`src/rtl/alu_issue_ctrl_pkg.sv`:
```
// Shared definitions for the ALU issue controller: ARM opcode/condition codes,
// FSM encoding and the per-opcode ALU control bundles.
package alu_pkg;

   localparam logic [3:0] OP_AND = 4'h0;
   localparam logic [3:0] OP_EOR = 4'h1;
   localparam logic [3:0] OP_SUB = 4'h2;
   localparam logic [3:0] OP_RSB = 4'h3;
   localparam logic [3:0] OP_ADD = 4'h4;
   localparam logic [3:0] OP_ADC = 4'h5;
   localparam logic [3:0] OP_SBC = 4'h6;
   localparam logic [3:0] OP_RSC = 4'h7;
   localparam logic [3:0] OP_TST = 4'h8;
   localparam logic [3:0] OP_TEQ = 4'h9;
   localparam logic [3:0] OP_CMP = 4'hA;
   localparam logic [3:0] OP_CMN = 4'hB;
   localparam logic [3:0] OP_ORR = 4'hC;
   localparam logic [3:0] OP_MOV = 4'hD;
   localparam logic [3:0] OP_BIC = 4'hE;
   localparam logic [3:0] OP_MVN = 4'hF;

   localparam logic [3:0] COND_EQ = 4'h0;
   localparam logic [3:0] COND_NE = 4'h1;
   localparam logic [3:0] COND_CS = 4'h2;
   localparam logic [3:0] COND_CC = 4'h3;
   localparam logic [3:0] COND_MI = 4'h4;
   localparam logic [3:0] COND_PL = 4'h5;
   localparam logic [3:0] COND_VS = 4'h6;
   localparam logic [3:0] COND_VC = 4'h7;
   localparam logic [3:0] COND_HI = 4'h8;
   localparam logic [3:0] COND_LS = 4'h9;
   localparam logic [3:0] COND_GE = 4'hA;
   localparam logic [3:0] COND_LT = 4'hB;
   localparam logic [3:0] COND_GT = 4'hC;
   localparam logic [3:0] COND_LE = 4'hD;
   localparam logic [3:0] COND_AL = 4'hE;
   localparam logic [3:0] COND_NV = 4'hF;

   typedef enum logic [1:0] {ST_IDLE, ST_ISSUE, ST_WAIT, ST_DONE} state_t;

   typedef enum logic [1:0] {CIN_ZERO, CIN_ONE, CIN_CARRY} cin_sel_t;

   // a_from_b routes operand2 onto ALU port a (MOV/MVN); is_compare forces a flag write.
   typedef struct packed {
      logic     a_from_b;
      logic     invert_a;
      logic     invert_b;
      logic     is_logic;
      logic     func_idx;
      cin_sel_t cin_sel;
      logic     wb;
      logic     is_compare;
      logic     illegal;
   } op_ctrl_t;

   localparam op_ctrl_t CTRL_AND = '{1'b0, 1'b0, 1'b0, 1'b1, 1'b0, CIN_ZERO,  1'b1, 1'b0, 1'b0};
   localparam op_ctrl_t CTRL_ORR = '{1'b0, 1'b0, 1'b0, 1'b1, 1'b1, CIN_ZERO,  1'b1, 1'b0, 1'b0};
   localparam op_ctrl_t CTRL_BIC = '{1'b0, 1'b0, 1'b1, 1'b1, 1'b0, CIN_ZERO,  1'b1, 1'b0, 1'b0};
   localparam op_ctrl_t CTRL_MOV = '{1'b1, 1'b0, 1'b0, 1'b1, 1'b1, CIN_ZERO,  1'b1, 1'b0, 1'b0};
   localparam op_ctrl_t CTRL_MVN = '{1'b1, 1'b1, 1'b1, 1'b1, 1'b0, CIN_ZERO,  1'b1, 1'b0, 1'b0};
   localparam op_ctrl_t CTRL_TST = '{1'b0, 1'b0, 1'b0, 1'b1, 1'b0, CIN_ZERO,  1'b0, 1'b1, 1'b0};
   localparam op_ctrl_t CTRL_ADD = '{1'b0, 1'b0, 1'b0, 1'b0, 1'b0, CIN_ZERO,  1'b1, 1'b0, 1'b0};
   localparam op_ctrl_t CTRL_ADC = '{1'b0, 1'b0, 1'b0, 1'b0, 1'b0, CIN_CARRY, 1'b1, 1'b0, 1'b0};
   localparam op_ctrl_t CTRL_SUB = '{1'b0, 1'b0, 1'b1, 1'b0, 1'b0, CIN_ONE,   1'b1, 1'b0, 1'b0};
   localparam op_ctrl_t CTRL_SBC = '{1'b0, 1'b0, 1'b1, 1'b0, 1'b0, CIN_CARRY, 1'b1, 1'b0, 1'b0};
   localparam op_ctrl_t CTRL_RSB = '{1'b0, 1'b1, 1'b0, 1'b0, 1'b0, CIN_ONE,   1'b1, 1'b0, 1'b0};
   localparam op_ctrl_t CTRL_RSC = '{1'b0, 1'b1, 1'b0, 1'b0, 1'b0, CIN_CARRY, 1'b1, 1'b0, 1'b0};
   localparam op_ctrl_t CTRL_CMP = '{1'b0, 1'b0, 1'b1, 1'b0, 1'b0, CIN_ONE,   1'b0, 1'b1, 1'b0};
   localparam op_ctrl_t CTRL_CMN = '{1'b0, 1'b0, 1'b0, 1'b0, 1'b0, CIN_ZERO,  1'b0, 1'b1, 1'b0};
   localparam op_ctrl_t CTRL_ILL = '{1'b0, 1'b0, 1'b0, 1'b0, 1'b0, CIN_ZERO,  1'b0, 1'b0, 1'b1};

   function automatic op_ctrl_t decode_op(input logic [3:0] op);
      case (op)
         OP_AND:  return CTRL_AND;
         OP_ORR:  return CTRL_ORR;
         OP_BIC:  return CTRL_BIC;
         OP_MOV:  return CTRL_MOV;
         OP_MVN:  return CTRL_MVN;
         OP_TST:  return CTRL_TST;
         OP_ADD:  return CTRL_ADD;
         OP_ADC:  return CTRL_ADC;
         OP_SUB:  return CTRL_SUB;
         OP_SBC:  return CTRL_SBC;
         OP_RSB:  return CTRL_RSB;
         OP_RSC:  return CTRL_RSC;
         OP_CMP:  return CTRL_CMP;
         OP_CMN:  return CTRL_CMN;
         OP_EOR:  return CTRL_ILL;
         OP_TEQ:  return CTRL_ILL;
         default: return CTRL_ILL;
      endcase
   endfunction

endpackage

```
`src/rtl/alu_issue_ctrl_if.sv`:
```
// Bundle of decode-side, ALU-side and writeback-side signals of the issue controller.
interface alu_issue_ctrl_if #(parameter int WIDTH = 32);
   // Handshakes: a transfer happens on a rising edge where valid && ready; the
   // sender holds valid and its payload stable until that edge, ready may toggle freely.
   logic             in_valid;
   logic             in_ready;
   logic [3:0]       in_cond;
   logic [3:0]       in_opcode;
   logic             in_s;
   logic [WIDTH-1:0] in_op_a;
   logic [WIDTH-1:0] in_op_b;
   logic [WIDTH-1:0] alu_a;
   logic [WIDTH-1:0] alu_b;
   logic             alu_invert_a;
   logic             alu_invert_b;
   logic             alu_is_logic;
   logic             alu_logic_func_idx;
   logic             alu_cin;
   logic [WIDTH-1:0] alu_result;
   logic             alu_n;
   logic             alu_z;
   logic             alu_c;
   logic             alu_v;
   logic             out_valid;
   logic             out_ready;
   logic [WIDTH-1:0] out_result;
   logic             out_wb;
   logic             out_skip;
   logic             out_illegal;
   logic [3:0]       nzcv;

   // slave is the controller; master is the surrounding decode/ALU/writeback logic.
   modport slave (
      input  in_valid, in_cond, in_opcode, in_s, in_op_a, in_op_b,
      input  alu_result, alu_n, alu_z, alu_c, alu_v, out_ready,
      output in_ready, alu_a, alu_b, alu_invert_a, alu_invert_b, alu_is_logic,
      output alu_logic_func_idx, alu_cin, out_valid, out_result, out_wb, out_skip,
      output out_illegal, nzcv
   );

   modport master (
      output in_valid, in_cond, in_opcode, in_s, in_op_a, in_op_b,
      output alu_result, alu_n, alu_z, alu_c, alu_v, out_ready,
      input  in_ready, alu_a, alu_b, alu_invert_a, alu_invert_b, alu_is_logic,
      input  alu_logic_func_idx, alu_cin, out_valid, out_result, out_wb, out_skip,
      input  out_illegal, nzcv
   );
endinterface

```
`src/rtl/alu_issue_ctrl_cond_eval.sv`:
```
// ARM condition-field evaluation against NZCV; shared with the branch unit.
module cond_eval
   import alu_pkg::*;
(
   input  logic [3:0] i_cond,
   input  logic [3:0] i_nzcv,
   output logic       o_pass
);
   logic w_n, w_z, w_c, w_v;

   assign {w_n, w_z, w_c, w_v} = i_nzcv;

   always_comb begin
      o_pass = 1'b0;
      case (i_cond)
         COND_EQ: o_pass = w_z;
         COND_NE: o_pass = !w_z;
         COND_CS: o_pass = w_c;
         COND_CC: o_pass = !w_c;
         COND_MI: o_pass = w_n;
         COND_PL: o_pass = !w_n;
         COND_VS: o_pass = w_v;
         COND_VC: o_pass = !w_v;
         COND_HI: o_pass = w_c && !w_z;
         COND_LS: o_pass = !w_c || w_z;
         COND_GE: o_pass = (w_n == w_v);
         COND_LT: o_pass = (w_n != w_v);
         COND_GT: o_pass = !w_z && (w_n == w_v);
         COND_LE: o_pass = w_z || (w_n != w_v);
         COND_AL: o_pass = 1'b1;
         COND_NV: o_pass = 1'b0;
         default: o_pass = 1'b0;
      endcase
   end
endmodule

```
`src/rtl/alu_issue_ctrl.sv`:
```
// Issue-side ALU controller: accepts one data-processing op, drives the ALU for a
// fixed settle window, captures the result and owns the architectural NZCV flags.
module alu_issue_ctrl
   import alu_pkg::*;
#(
   parameter int ALU_LAT = 2,
   parameter int WIDTH   = 32
) (
   input  logic            clk,
   input  logic            rst,
   alu_issue_ctrl_if.slave bus,
   output state_t          o_dbg_state
);
   localparam logic [3:0] LAT_M1 = 4'(ALU_LAT - 1);

   state_t           r_state;
   logic [3:0]       r_cnt;
   op_ctrl_t         r_op;
   logic             r_s;
   logic [WIDTH-1:0] r_a;
   logic [WIDTH-1:0] r_b;
   logic             r_cin;
   logic             r_in_ready;
   logic             r_out_valid;
   logic [WIDTH-1:0] r_out_result;
   logic             r_out_wb;
   logic             r_out_skip;
   logic             r_out_illegal;
   logic [3:0]       r_nzcv;
   logic [WIDTH-1:0] r_alu_a;
   logic [WIDTH-1:0] r_alu_b;
   logic             r_alu_inv_a;
   logic             r_alu_inv_b;
   logic             r_alu_is_logic;
   logic             r_alu_func;
   logic             r_alu_cin;

   logic             w_pass;
   op_ctrl_t         w_dec;

   cond_eval u_cond_eval (
      .i_cond (bus.in_cond),
      .i_nzcv (r_nzcv),
      .o_pass (w_pass)
   );

   assign w_dec = decode_op(bus.in_opcode);

   always_ff @(posedge clk) begin
      if (rst) begin
         r_state        <= ST_IDLE;
         r_cnt          <= '0;
         r_op           <= '0;
         r_s            <= 1'b0;
         r_a            <= '0;
         r_b            <= '0;
         r_cin          <= 1'b0;
         r_in_ready     <= 1'b1;
         r_out_valid    <= 1'b0;
         r_out_result   <= '0;
         r_out_wb       <= 1'b0;
         r_out_skip     <= 1'b0;
         r_out_illegal  <= 1'b0;
         r_nzcv         <= 4'b0000;
         r_alu_a        <= '0;
         r_alu_b        <= '0;
         r_alu_inv_a    <= 1'b0;
         r_alu_inv_b    <= 1'b0;
         r_alu_is_logic <= 1'b0;
         r_alu_func     <= 1'b0;
         r_alu_cin      <= 1'b0;
      end else begin
         case (r_state)
            ST_IDLE: begin
               if (bus.in_valid) begin
                  r_op       <= w_dec;
                  r_s        <= bus.in_s;
                  r_a        <= bus.in_op_a;
                  r_b        <= bus.in_op_b;
                  r_cin      <= r_nzcv[1];
                  r_in_ready <= 1'b0;
                  // Failed condition takes priority over an illegal opcode; neither touches the ALU.
                  if (!w_pass || w_dec.illegal) begin
                     r_state       <= ST_DONE;
                     r_out_valid   <= 1'b1;
                     r_out_result  <= '0;
                     r_out_wb      <= 1'b0;
                     r_out_skip    <= !w_pass;
                     r_out_illegal <= w_pass;
                  end else begin
                     r_state <= ST_ISSUE;
                  end
               end
            end
            ST_ISSUE: begin
               r_alu_a        <= r_op.a_from_b ? r_b : r_a;
               r_alu_b        <= r_b;
               r_alu_inv_a    <= r_op.invert_a;
               r_alu_inv_b    <= r_op.invert_b;
               r_alu_is_logic <= r_op.is_logic;
               r_alu_func     <= r_op.func_idx;
               case (r_op.cin_sel)
                  CIN_ONE:   r_alu_cin <= 1'b1;
                  CIN_CARRY: r_alu_cin <= r_cin;
                  default:   r_alu_cin <= 1'b0;
               endcase
               r_cnt   <= LAT_M1;
               r_state <= ST_WAIT;
            end
            ST_WAIT: begin
               if (r_cnt == 4'd0) begin
                  r_state       <= ST_DONE;
                  r_out_valid   <= 1'b1;
                  r_out_result  <= bus.alu_result;
                  r_out_wb      <= r_op.wb;
                  r_out_skip    <= 1'b0;
                  r_out_illegal <= r_op.illegal;
                  // Logic ops have no meaningful carry/overflow, so C and V are preserved.
                  if (r_s || r_op.is_compare) begin
                     if (r_op.is_logic)
                        r_nzcv <= {bus.alu_n, bus.alu_z, r_nzcv[1:0]};
                     else
                        r_nzcv <= {bus.alu_n, bus.alu_z, bus.alu_c, bus.alu_v};
                  end
               end else begin
                  r_cnt <= r_cnt - 4'd1;
               end
            end
            ST_DONE: begin
               if (bus.out_ready) begin
                  r_state       <= ST_IDLE;
                  r_out_valid   <= 1'b0;
                  r_out_wb      <= 1'b0;
                  r_out_skip    <= 1'b0;
                  r_out_illegal <= 1'b0;
                  r_in_ready    <= 1'b1;
               end
            end
            default: r_state <= ST_IDLE;
         endcase
      end
   end

   assign bus.in_ready           = r_in_ready;
   assign bus.alu_a              = r_alu_a;
   assign bus.alu_b              = r_alu_b;
   assign bus.alu_invert_a       = r_alu_inv_a;
   assign bus.alu_invert_b       = r_alu_inv_b;
   assign bus.alu_is_logic       = r_alu_is_logic;
   assign bus.alu_logic_func_idx = r_alu_func;
   assign bus.alu_cin            = r_alu_cin;
   assign bus.out_valid          = r_out_valid;
   assign bus.out_result         = r_out_result;
   assign bus.out_wb             = r_out_wb;
   assign bus.out_skip           = r_out_skip;
   assign bus.out_illegal        = r_out_illegal;
   assign bus.nzcv               = r_nzcv;
   assign o_dbg_state            = r_state;

endmodule

```
`src/flat_wrapper.sv`:
```
// flat-port wrapper written by rule: the top's interface ports become plain ports
module alu_issue_ctrl_flat import alu_pkg::*;
#(
   parameter int ALU_LAT = 2,
   parameter int WIDTH   = 32
)
  (clk, rst, o_dbg_state, bus_in_valid, bus_in_cond, bus_in_opcode, bus_in_s, bus_in_op_a, bus_in_op_b, bus_alu_result, bus_alu_n, bus_alu_z, bus_alu_c, bus_alu_v, bus_out_ready, bus_in_ready, bus_alu_a, bus_alu_b, bus_alu_invert_a, bus_alu_invert_b, bus_alu_is_logic, bus_alu_logic_func_idx, bus_alu_cin, bus_out_valid, bus_out_result, bus_out_wb, bus_out_skip, bus_out_illegal, bus_nzcv);
  alu_issue_ctrl_if #(.WIDTH(WIDTH)) bus_i ();
  input  logic clk;
  input  logic rst;
  output state_t o_dbg_state;
  input wire logic [$bits(bus_i.in_valid)-1:0] bus_in_valid;
  input wire logic [$bits(bus_i.in_cond)-1:0] bus_in_cond;
  input wire logic [$bits(bus_i.in_opcode)-1:0] bus_in_opcode;
  input wire logic [$bits(bus_i.in_s)-1:0] bus_in_s;
  input wire logic [$bits(bus_i.in_op_a)-1:0] bus_in_op_a;
  input wire logic [$bits(bus_i.in_op_b)-1:0] bus_in_op_b;
  input wire logic [$bits(bus_i.alu_result)-1:0] bus_alu_result;
  input wire logic [$bits(bus_i.alu_n)-1:0] bus_alu_n;
  input wire logic [$bits(bus_i.alu_z)-1:0] bus_alu_z;
  input wire logic [$bits(bus_i.alu_c)-1:0] bus_alu_c;
  input wire logic [$bits(bus_i.alu_v)-1:0] bus_alu_v;
  input wire logic [$bits(bus_i.out_ready)-1:0] bus_out_ready;
  output wire logic [$bits(bus_i.in_ready)-1:0] bus_in_ready;
  output wire logic [$bits(bus_i.alu_a)-1:0] bus_alu_a;
  output wire logic [$bits(bus_i.alu_b)-1:0] bus_alu_b;
  output wire logic [$bits(bus_i.alu_invert_a)-1:0] bus_alu_invert_a;
  output wire logic [$bits(bus_i.alu_invert_b)-1:0] bus_alu_invert_b;
  output wire logic [$bits(bus_i.alu_is_logic)-1:0] bus_alu_is_logic;
  output wire logic [$bits(bus_i.alu_logic_func_idx)-1:0] bus_alu_logic_func_idx;
  output wire logic [$bits(bus_i.alu_cin)-1:0] bus_alu_cin;
  output wire logic [$bits(bus_i.out_valid)-1:0] bus_out_valid;
  output wire logic [$bits(bus_i.out_result)-1:0] bus_out_result;
  output wire logic [$bits(bus_i.out_wb)-1:0] bus_out_wb;
  output wire logic [$bits(bus_i.out_skip)-1:0] bus_out_skip;
  output wire logic [$bits(bus_i.out_illegal)-1:0] bus_out_illegal;
  output wire logic [$bits(bus_i.nzcv)-1:0] bus_nzcv;
  assign bus_i.in_valid = bus_in_valid;
  assign bus_i.in_cond = bus_in_cond;
  assign bus_i.in_opcode = bus_in_opcode;
  assign bus_i.in_s = bus_in_s;
  assign bus_i.in_op_a = bus_in_op_a;
  assign bus_i.in_op_b = bus_in_op_b;
  assign bus_i.alu_result = bus_alu_result;
  assign bus_i.alu_n = bus_alu_n;
  assign bus_i.alu_z = bus_alu_z;
  assign bus_i.alu_c = bus_alu_c;
  assign bus_i.alu_v = bus_alu_v;
  assign bus_i.out_ready = bus_out_ready;
  assign bus_in_ready = bus_i.in_ready;
  assign bus_alu_a = bus_i.alu_a;
  assign bus_alu_b = bus_i.alu_b;
  assign bus_alu_invert_a = bus_i.alu_invert_a;
  assign bus_alu_invert_b = bus_i.alu_invert_b;
  assign bus_alu_is_logic = bus_i.alu_is_logic;
  assign bus_alu_logic_func_idx = bus_i.alu_logic_func_idx;
  assign bus_alu_cin = bus_i.alu_cin;
  assign bus_out_valid = bus_i.out_valid;
  assign bus_out_result = bus_i.out_result;
  assign bus_out_wb = bus_i.out_wb;
  assign bus_out_skip = bus_i.out_skip;
  assign bus_out_illegal = bus_i.out_illegal;
  assign bus_nzcv = bus_i.nzcv;
  alu_issue_ctrl #(.ALU_LAT(ALU_LAT), .WIDTH(WIDTH)) u_core (.clk(clk), .rst(rst), .bus(bus_i), .o_dbg_state(o_dbg_state));
endmodule
```
`config.mk`:
```
export PLATFORM = asap7
export DESIGN_NAME = alu_issue_ctrl_flat
export DESIGN_NICKNAME = d
export VERILOG_FILES = /design/src/rtl/alu_issue_ctrl_pkg.sv /design/src/rtl/alu_issue_ctrl_if.sv /design/src/rtl/alu_issue_ctrl_cond_eval.sv /design/src/rtl/alu_issue_ctrl.sv /design/src/flat_wrapper.sv
export SDC_FILE = /design/constraint.sdc
export NUM_CORES = 1
export LEC_CHECK = 0
export BUFFER_PORTS_ARGS = -buffer_cell BUFx4_ASAP7_75t_R
export CAP_MARGIN = 20
export CORE_MARGIN = 3
export CORE_UTILIZATION = 40
export CORNER = BC
export CTS_BUF_LIST = BUFx4_ASAP7_75t_R BUFx8_ASAP7_75t_R
export CTS_CLUSTER_DIAMETER = 20
export DETAILED_ROUTE_END_ITERATION = 8
export PLACE_DENSITY = 0.62
export SETUP_SLACK_MARGIN = 15.0
export SLEW_MARGIN = 20
export SYNTH_ARGS = -nofsm -noshare
export SYNTH_HDL_FRONTEND = slang
export SYNTH_HIERARCHICAL = 1
export SYNTH_MINIMUM_KEEP_SIZE = 0
export SYNTH_SLANG_ARGS = --single-unit
```
`constraint.sdc`:
```
# times in ps, capacitances in fF
create_clock -name clk -period 347 [get_ports clk]
set_input_delay 17.35 -clock clk [delete_from_list [all_inputs] [get_ports clk]]
set_output_delay 17.35 -clock clk [all_outputs]
set_load 3 [all_outputs]
```
==> results of run 1 <==
[per-stage QoR]
step / cell area, µm² / instances
finish: 170 / 1494
CTS: 168 / 1475
detailed placement: 147 / 1220
floorplan: 125 / 931
global route: 170 / 1494
global placement: 147 / 1220
[where the power goes]
group	leakage [nW]	total (mW)	internal [mW]	switching, mW
Clock	3.67	0.594	0.258	0.336
Combinational	73.0	0.854	0.436	0.418
Sequential	31.2	1.13	1.04	0.0889
[worst reg2reg max path, stage delays in order (launching register included)]
cell	delay [ps]
DFFHQNx1	40
INVx1	22
XNOR2x2	31
AND3x1	14
OA221x2	22
AO211x2	17
OA31x2	21
NAND3x1	16
AO31x2	39
BUFx6f	28
AND4x1	27
AO21x2	13
[flip-flops by register name (all words and copies together), names as in the netlist]
register and flops:
u_core/bus.nzcv 4, u_core/r_a 32, u_core/bus.out_valid 1, u_core/o_dbg_state 2, u_core/bus.alu_is_logic 1, u_core/bus.alu_invert_a 1, u_core/bus.alu_logic_func_idx 1, u_core/r_cnt 4
u_core/r_s 1, u_core/bus.out_result 32, u_core/bus.in_ready 1, u_core/r_op 10, u_core/bus.out_skip 1, u_core/bus.alu_invert_b 1, u_core/bus.alu_b 32, u_core/bus.out_wb 1
u_core/bus.out_illegal 1, u_core/r_b 32, u_core/bus.alu_a 32, u_core/bus.alu_cin 1, u_core/r_cin 1
[area by class of cell]
cell class / count / area share, %
clock buffers: 19 / 1.83
clock inverters: 13 / 1.13
inverters: 137 / 3.57
multi-input cells: 523 / 33.3
flip-flops and latches: 192 / 33.0
well taps: 128 / 2.20
repair buffers: 482 / 25.0
[per-layer routing]
metal | share of wire, % | GRT usage [%] | vias up
M6 | 0 | 0 | 0
M7 | 0 | 0 | -
M4 | 10 | 3.85 | 146
M1 | - | - | 4004
M3 | 45 | 13.6 | 508
M2 | 38 | 14.9 | 5201
M5 | 6.9 | 3.22 | 0
[layout by cell type, fill, tap and decap left out, types with 2 or more instances in the layout]
cell / Yosys / routed
BUFx2: 59 / 242
BUFx4: 0 / 227
DFFHQNx1: 192 / 192
OA211x2: 152 / 152
INVx1: 136 / 135
NAND2x1: 114 / 114
AND4x1: 41 / 41
NOR2x1: 41 / 41
AOI211x1: 37 / 37
OR2x2: 35 / 35
AO21x2: 28 / 28
BUFx8: 0 / 16
AO21x1: 14 / 14
OA21x2: 11 / 11
BUFx3: 12 / 8
AND2x2: 8 / 8
AND3x1: 8 / 8
BUFx6f: 5 / 8
OR3x1: 7 / 7
INVx4: 1 / 5
OAI21x1: 5 / 5
AO31x2: 3 / 3
INVx2: 0 / 2
INVx5: 0 / 2
CKINVDCx5p33: 0 / 2
INVx6: 0 / 2
NAND2x2: 2 / 2
AND5x1: 2 / 2
OR5x1: 2 / 2
[cell families (layout without fill, tap and decap cells)]
logic type      count (synthesis)  after routing  synth area share (%)
xor+xnor                        1              1                 0.128
simple gates                  265            265                  19.5
buf+inv                       216            651                  9.98
compound gates                257            257                  25.6
flops                         192            192                  44.8
[path summary, 6_finish.rpt]
path	start	end	slack, ps	cells past startpoint
setup / recovery	u_core/bus.nzcv[3]	u_core/bus.out_result[16]	48	11
hold / removal	bus_out_ready	u_core/o_dbg_state[0]	5	5
setup reg to reg	u_core/bus.nzcv[3]	u_core/bus.out_result[16]	48	11
hold reg to reg	u_core/bus.alu_a[14]	u_core/bus.alu_a[14]	40	1
[what timing repair did]
action,CTS,global route
hold buffers,223,19
setup buffers,0,0
endpoints found under the hold margin,126,19
setup endpoints to repair,0,0
==> flow_metrics.env, run 1 <==
export IMPL_drt_wl_total_um=3450
export IMPL_clk_latency_ps=61
export IMPL_avgSynthCellArea_um2=0.134
export IMPL_syn_num_nets=1044
export IMPL_crit_family="compound AO/OA/AOI/OAI gates"
export IMPL_drtAntennaViolNets=0
export IMPL_gp_congestion=0.546
export IMPL_status="completed"
export IMPL_layout_drive_gt1_share_pct=55.8
export IMPL_timing_fmax_mhz=3350
export IMPL_synthCells=931
export IMPL_max_stage_delay_ps=40
export IMPL_synth_top_area_share_pct=44.8
export IMPL_p_leak_nw=108
export IMPL_path_max_fanout=19
export IMPL_worst_slack_ps=48.1
export IMPL_synthTopCellsByArea="DFFHQNx1, OA211x2, NAND2x1"
export IMPL_drc_errors=0
export IMPL_cts_tree="done"
export IMPL_seq_area_um2=56.0
export IMPL_multi_input_area_um2=56.5
export IMPL_cp_start_kind="register"
export IMPL_ys_flop_type="DFFHQNx1"
export IMPL_cp_arrival_ps=350
export IMPL_path_cells="INVx1 -> XNOR2x2 -> AND3x1 -> OA221x2 -> AO211x2 -> OA31x2 -> NAND3x1 -> AO31x2 -> BUFx6f -> AND4x1 -> AO21x2"
export IMPL_synth_most_common_cell="DFFHQNx1"
export IMPL_yosys_warnings=34
export IMPL_crit_path_top_delay_cell="DFFHQNx1"
export IMPL_ys_types=36
export IMPL_fin_skew_ps=4.24
export IMPL_cts_sinks=192
export IMPL_initial_core_util_pct=41.0
export IMPL_m2_length_um=1300
export IMPL_grt_overflow=0
export IMPL_vias=9859
export IMPL_syn_area_um2=125
export IMPL_dpl_hpwl_um=2340
export IMPL_final_setup_viol_count=0
export IMPL_criticalPathCategory="reg2reg"
export IMPL_avgViaCountPerCell=6.60
export IMPL_hold_viol_final=0
export IMPL_portBuffers=224
export IMPL_cts_path_max_buffers=2
export IMPL_wl_per_cell_um=2.31
export IMPL_worst_setup_path_end_kind="register"
export IMPL_cts_resized=0
export IMPL_post_route_period_util_pct=86.1
export IMPL_cp_num_buf_inv=2
export IMPL_finalMaxSlewViolations=0
export IMPL_nets=1466
export IMPL_wl_m4_um=356
export IMPL_clk_pin_slew_ps=16
export IMPL_cts_buffers=17
export IMPL_rsz0062_at_grt="no"
export IMPL_finalSetupTns_ps=0
export IMPL_utilization_pct=55.8
export IMPL_io_pin_count=225
export IMPL_grt_pass1_vias=9334
export IMPL_dpl_worst_slack_ps=50.2
export IMPL_required_ps=399
export IMPL_synth_top_area_cell="DFFHQNx1"
export IMPL_synthToLayoutAreaGrowth_pct=35.9
export IMPL_cts_root_buf="BUFx4"
export IMPL_core_area_um2=304
export IMPL_drtPass1Iterations=4
export IMPL_die_area_um2=560
export IMPL_cap_violations=0
export IMPL_synth_seq_area_share_pct=44.8
export IMPL_timing_slew_headroom_pct=42.8
export IMPL_power_total_mw=2.58
export IMPL_power_density_nw_per_um2=15200
export IMPL_synth_seq_cells=192
export IMPL_drt_iter0_drc=264
export IMPL_whs_ps=5.38
export IMPL_grtUsageTotal_pct=7.26
export IMPL_dr_wl_m3_um=1550
export IMPL_n_antenna_cell=0
export IMPL_fillers=1516
export IMPL_grt_first_pass_wirelength_um=5150
export IMPL_die_w_um=23.7
export IMPL_chipHeight_um=23.7
export IMPL_htree_levels=4
export IMPL_netlist_top_cells_count="DFFHQNx1, OA211x2, INVx1, NAND2x1, BUFx2"
export IMPL_ir_drop_uv=5710
export IMPL_placement_rows=64
export IMPL_finalCriticalPeriod_ps=299
export IMPL_synth_async_reset_ratio_pct=0
export IMPL_grt_max_degree=120
export IMPL_hold_path_class="in2reg"
export IMPL_tightest_slew_ps=183
Power figures use the tool's default switching activity.
==> run 2, diff against run 1 <==
--- a/config.mk
+++ b/config.mk
@@ -10,7 +10,7 @@
 export CORE_MARGIN = 3
 export CORE_UTILIZATION = 40
 export CORNER = BC
-export CTS_BUF_LIST = BUFx4_ASAP7_75t_R BUFx8_ASAP7_75t_R
+export CTS_BUF_LIST = BUFx4_ASAP7_75t_R
 export CTS_CLUSTER_DIAMETER = 20
 export DETAILED_ROUTE_END_ITERATION = 8
 export PLACE_DENSITY = 0.62
==> flow_metrics.env, run 2 (synthesis gave the netlist of run 1 again) <==
export IMPL_cts_tree="done"
export IMPL_clk_latency_ps=61
export IMPL_final_setup_viol_count=0
export IMPL_grt_overflow=0
export IMPL_p_leak_nw=106
export IMPL_status="completed"
export IMPL_hold_viol_final=0
export IMPL_dpl_worst_slack_ps=50.2
export IMPL_cts_buffers=17
export IMPL_layout_common_cells="BUFx4, BUFx2, DFFHQNx1"
export IMPL_power_total_mw=2.46
export IMPL_finalNonFillerCells=1482
export IMPL_power_density_nw_per_um2=14700
export IMPL_drtPass1Iterations=4
export IMPL_cts_sinks=192
export IMPL_swShare_pct=33.7
export IMPL_drt_wl_total_um=3410
export IMPL_finalMaxSlewViolations=0
export IMPL_clk_pin_slew_ps=25
export IMPL_nets=1454
export IMPL_cts_path_max_buffers=2
export IMPL_cp_arrival_ps=350
export IMPL_timing_slew_headroom_pct=40.6
export IMPL_criticalPathCategory="reg2reg"
export IMPL_drc_errors=0
export IMPL_io_pin_count=225
export IMPL_grt_first_pass_wirelength_um=5140
export IMPL_worst_slack_ps=47.7
export IMPL_grtUsageTotal_pct=7.22
export IMPL_layout_drive_gt1_share_pct=55.4
export IMPL_grt_max_degree=120
export IMPL_n_antenna_cell=0
export IMPL_dpl_hpwl_um=2340
export IMPL_cts_setup_buffers=0
export IMPL_seqPwrFrac_pct=45.8
export IMPL_cts_resized=0
export IMPL_cap_violations=0
export IMPL_finalSetupTns_ps=0
export IMPL_htree_levels=4
export IMPL_avgViaCountPerCell=6.59
export IMPL_required_ps=398
export IMPL_drt_iter0_drc=227
export IMPL_wl_per_cell_um=2.30
export IMPL_rrSetupSlack_ps=48
export IMPL_worst_setup_path_end_kind="register"
export IMPL_cp_start_kind="register"
export IMPL_hold_path_class="in2reg"
export IMPL_fin_skew_ps=5.14
export IMPL_gp_congestion=0.546
export IMPL_ir_drop_uv=3870
export IMPL_cts_root_buf="BUFx4"
export IMPL_die_area_um2=560
export IMPL_whs_ps=4.77
export IMPL_initial_core_util_pct=41.0
export IMPL_power_frac_comb_pct=34.5
export IMPL_chipHeight_um=23.7
export IMPL_die_w_um=23.7
export IMPL_portBuffers=224
export IMPL_internal_power_mw=1.63
export IMPL_finalCriticalPeriod_ps=299
export IMPL_rsz0062_at_grt="no"
export IMPL_placement_rows=64
export IMPL_fillers=1534
export IMPL_layout_commonest_cell="BUFx4"
export IMPL_post_place_cells=1220
export IMPL_timing_fmax_mhz=3340
export IMPL_tightest_slew_ps=190
export IMPL_core_area_um2=304
export IMPL_p_switching_mw=0.831
export IMPL_drtAntennaViolNets=0
export IMPL_synthToLayoutAreaGrowth_pct=34.3
export IMPL_path_max_fanout=19
export IMPL_grt_pass1_vias=9311
export IMPL_p_clk_share_pct=19.7
export IMPL_post_route_period_util_pct=86.3
export IMPL_cts_hold_buf=220
export IMPL_vias=9764
## run 2: cell count changes in the layout (fill, tap and decap cells not counted)
cell / previous run / this run
BUFx2: 242 / 230
BUFx4: 227 / 243
BUFx8: 16 / 0
## run 2: final cells by class
class                           instances  area, µm²  area share (%)
Clock inverter                         13       1.91            1.14
Tap cell                              128       3.73            2.23
Inverter                              137       6.05            3.61
Multi-Input combinational cell        523       56.5            33.7
Timing Repair Buffer                  470       41.5            24.8
Clock buffer                           19       1.94            1.16
Sequential cell                       192       56.0            33.4
## run 2: layer usage
layer,global-route usage (%),wire length (µm),vias up
M6,0,0,0
M2,14.9,1300,5172
M7,0,0,-
M1,-,-,3980
M4,3.86,344,138
M5,3.11,230,0
M3,13.6,1540,474
## run 2: final timing paths
path                                      startpoint                   endpoint  cells after the start
worst min register to register  u_core/bus.alu_a[14]       u_core/bus.alu_a[14]                      1
worst max-delay path              u_core/bus.nzcv[3]  u_core/bus.out_result[14]                     11
worst min-delay path                 bus_in_op_b[27]             u_core/r_b[27]                      4
worst max register to register    u_core/bus.nzcv[3]  u_core/bus.out_result[14]                     11
## run 2: stage by stage
step / instance area (µm²) / util, %
after floorplan: 125 / -
after global placement: 147 / 48.3
after detailed placement: 147 / 48.3
after CTS: 167 / 54.9
after global routing: 168 / 55.1
final: 168 / 55.1
## run 2: power by group through the flow
| stage | clock network (mW) | registers [mW] | logic [mW] |
|---|---|---|---|
| finish | 0.486 | 1.13 | 0.848 |
| global route | 0.518 | 1.14 | 0.890 |
| floorplan | 0 | 1.15 | 0.586 |
| detailed placement | 0 | 1.16 | 0.789 |
| CTS | 0.493 | 1.13 | 0.850 |
| global placement | 0 | 1.16 | 0.788 |
## run 2: worst max-delay path: stages, from the launching register on
cell	delay, ps
DFFHQNx1	42
INVx1	22
XNOR2x2	31
AND3x1	14
OA221x2	22
AO211x2	17
OA31x2	21
NAND3x1	15
AO31x2	38
BUFx6f	25
AND4x1	24
AO21x2	13
==> run 3, diff against run 2 <==
==> constraint.sdc (replaced) <==
# times in ps, capacitances in fF
create_clock -name clk -period 320 [get_ports clk]
set_input_delay 16 -clock clk [delete_from_list [all_inputs] [get_ports clk]]
set_output_delay 16 -clock clk [all_outputs]
set_load 3 [all_outputs]
==> flow_metrics.env, run 3 (synthesis gave the netlist of run 1 again) <==
export IMPL_status="completed"
export IMPL_rrSetupSlack_ps=26
export IMPL_worstReg2RegEnd="u_core/bus.out_result[4]"
export IMPL_cap_violations=0
export IMPL_criticalPathCategory="reg2reg"
export IMPL_path_max_fanout=15
export IMPL_crit_start="u_core/bus.nzcv[0]"
export IMPL_cp_arrival_ps=349
export IMPL_reg2reg_depth=12
export IMPL_fillers=1583
export IMPL_cp_start_kind="register"
export IMPL_final_setup_viol_count=0
export IMPL_grt_max_degree=65
export IMPL_power_frac_comb_pct=35.0
export IMPL_cts_buffers=17
export IMPL_power_density_nw_per_um2=15800
export IMPL_grtUsageTotal_pct=7.26
export IMPL_multi_input_area_um2=56.5
export IMPL_finalCriticalPeriod_ps=294
export IMPL_drt_wl_total_um=3440
export IMPL_worst_slack_ps=26.5
export IMPL_required_ps=376
export IMPL_worst_setup_path_end_kind="register"
export IMPL_cts_tree="done"
export IMPL_cts_root_buf="BUFx4"
export IMPL_n_antenna_cell=0
export IMPL_layout_drive_gt1_share_pct=56.0
export IMPL_clk_latency_ps=59
export IMPL_hold_path_class="in2reg"
export IMPL_cts_sinks=192
export IMPL_layout_commonest_cell="BUFx4"
export IMPL_dpl_worst_slack_ps=23.9
export IMPL_post_route_period_util_pct=91.7
export IMPL_r2r_start="u_core/bus.nzcv[0]"
export IMPL_min_to="u_core/r_b[13]"
export IMPL_grt_first_pass_wirelength_um=5140
export IMPL_die_area_um2=560
export IMPL_min_from="bus_in_op_b[13]"
export IMPL_fin_skew_ps=4.39
export IMPL_die_w_um=23.7
export IMPL_busiest_layer="M2"
export IMPL_grtUsagem3_pct=13.5
export IMPL_timing_slew_headroom_pct=41.1
export IMPL_p_leak_nw=107
export IMPL_rsz0062_at_grt="no"
export IMPL_finalMaxSlewViolations=0
export IMPL_gr_usage_m4_pct=4.10
export IMPL_finalSetupTns_ps=0
export IMPL_chipHeight_um=23.7
export IMPL_avgViaCountPerCell=6.55
export IMPL_htree_levels=4
export IMPL_grt_use_m2_pct=14.6
export IMPL_grt_overflow=0
export IMPL_initial_core_util_pct=41.0
export IMPL_drt_iter0_drc=252
export IMPL_internal_power_mw=1.77
export IMPL_hold_viol_final=0
export IMPL_cts_path_max_buffers=2
export IMPL_io_pin_count=225
export IMPL_core_area_um2=304
export IMPL_p_switching_mw=0.887
export IMPL_clk_pin_slew_ps=24
export IMPL_p_clk_share_pct=19.0
export IMPL_wl_per_cell_um=2.30
export IMPL_layout_common_cells="BUFx4, BUFx2, DFFHQNx1"
export IMPL_grt_pass1_vias=9240
export IMPL_seqPwrFrac_pct=46.0
export IMPL_synthToLayoutAreaGrowth_pct=34.7
export IMPL_tightest_slew_ps=189
export IMPL_swShare_pct=33.4
export IMPL_vias=9809
export IMPL_gp_congestion=0.547
export IMPL_seq_area_um2=56.0
export IMPL_drtPass1Iterations=4
export IMPL_drtAntennaViolNets=0
export IMPL_nets=1469
export IMPL_holdPathStages=4
export IMPL_portBuffers=224
export IMPL_placement_rows=64
export IMPL_ir_drop_uv=4300
export IMPL_drc_errors=0
export IMPL_timing_fmax_mhz=3410
export IMPL_dpl_hpwl_um=2410
run 3: worst max-delay path by stage:
stage,endpoint,depth (start not counted)
6_report,u_core/bus.out_result[4],12
5_1_grt,u_core/bus.out_result[18],12
4_1_cts,u_core/bus.out_result[9],12
3_5_place_dp,u_core/bus.out_result[18],12
3_3_place_gp,u_core/bus.out_result[13],12
2_1_floorplan,u_core/o_dbg_state[1],11
run 3: power by group through the flow:
stage / clock network (mW) / registers [mW] / logic, mW
after floorplan: 0 / 1.25 / 0.635
after global placement: 0 / 1.26 / 0.862
after detailed placement: 0 / 1.26 / 0.863
after CTS: 0.514 / 1.22 / 0.932
after global routing: 0.538 / 1.23 / 0.979
final: 0.505 / 1.22 / 0.932
run 3: per-layer routing:
metal / up-vias / wire length (µm)
M4: 145 / 368
M2: 5194 / 1270
M5: 0 / 253
M6: 0 / 0
M3: 460 / 1540
M7: - / 0
M1: 4010 / -
run 3: critical path, stage by stage, from the launching register on:
cell,delay (ps)
DFFHQNx1,44
INVx1,19
XNOR2x2,29
AND3x1,14
OA221x2,23
AO211x2,17
OA31x2,21
NAND3x1,15
AO31x2,29
BUFx6f,20
NAND2x2,9
BUFx3,24
AO21x2,21
run 3: timing repair:
item,4_1_cts,5_1_grt
endpoints found under the setup margin,0,22
setup buffers,0,1
hold endpoints to repair,127,13
hold buffers,224,13
gates resized for setup,0,1
run 3: layout make-up:
class	instances	area share, %
multi-input cells	523	33.6
flip-flops and latches	192	33.3
repair buffers	485	25.4
inverters	137	3.61
well taps	128	2.22
clock buffers	19	1.15
clock inverters	13	0.780
run 3: per-stage QoR:
step | std cells | power (mW) | hold WS [ps] | util (%) | instance area, µm²
2_1_floorplan | 931 | 1.88 | 23.8 | - | 125
3_3_place_gp | 1227 | 2.12 | 40.2 | 48.5 | 148
3_5_place_dp | 1227 | 2.12 | 40.0 | 48.5 | 148
4_1_cts | 1483 | 2.67 | 0.0350 | 55.0 | 167
5_1_grt | 1497 | 2.75 | 0.0973 | 55.3 | 168
6_report | 1497 | 2.66 | 5.03 | 55.3 | 168
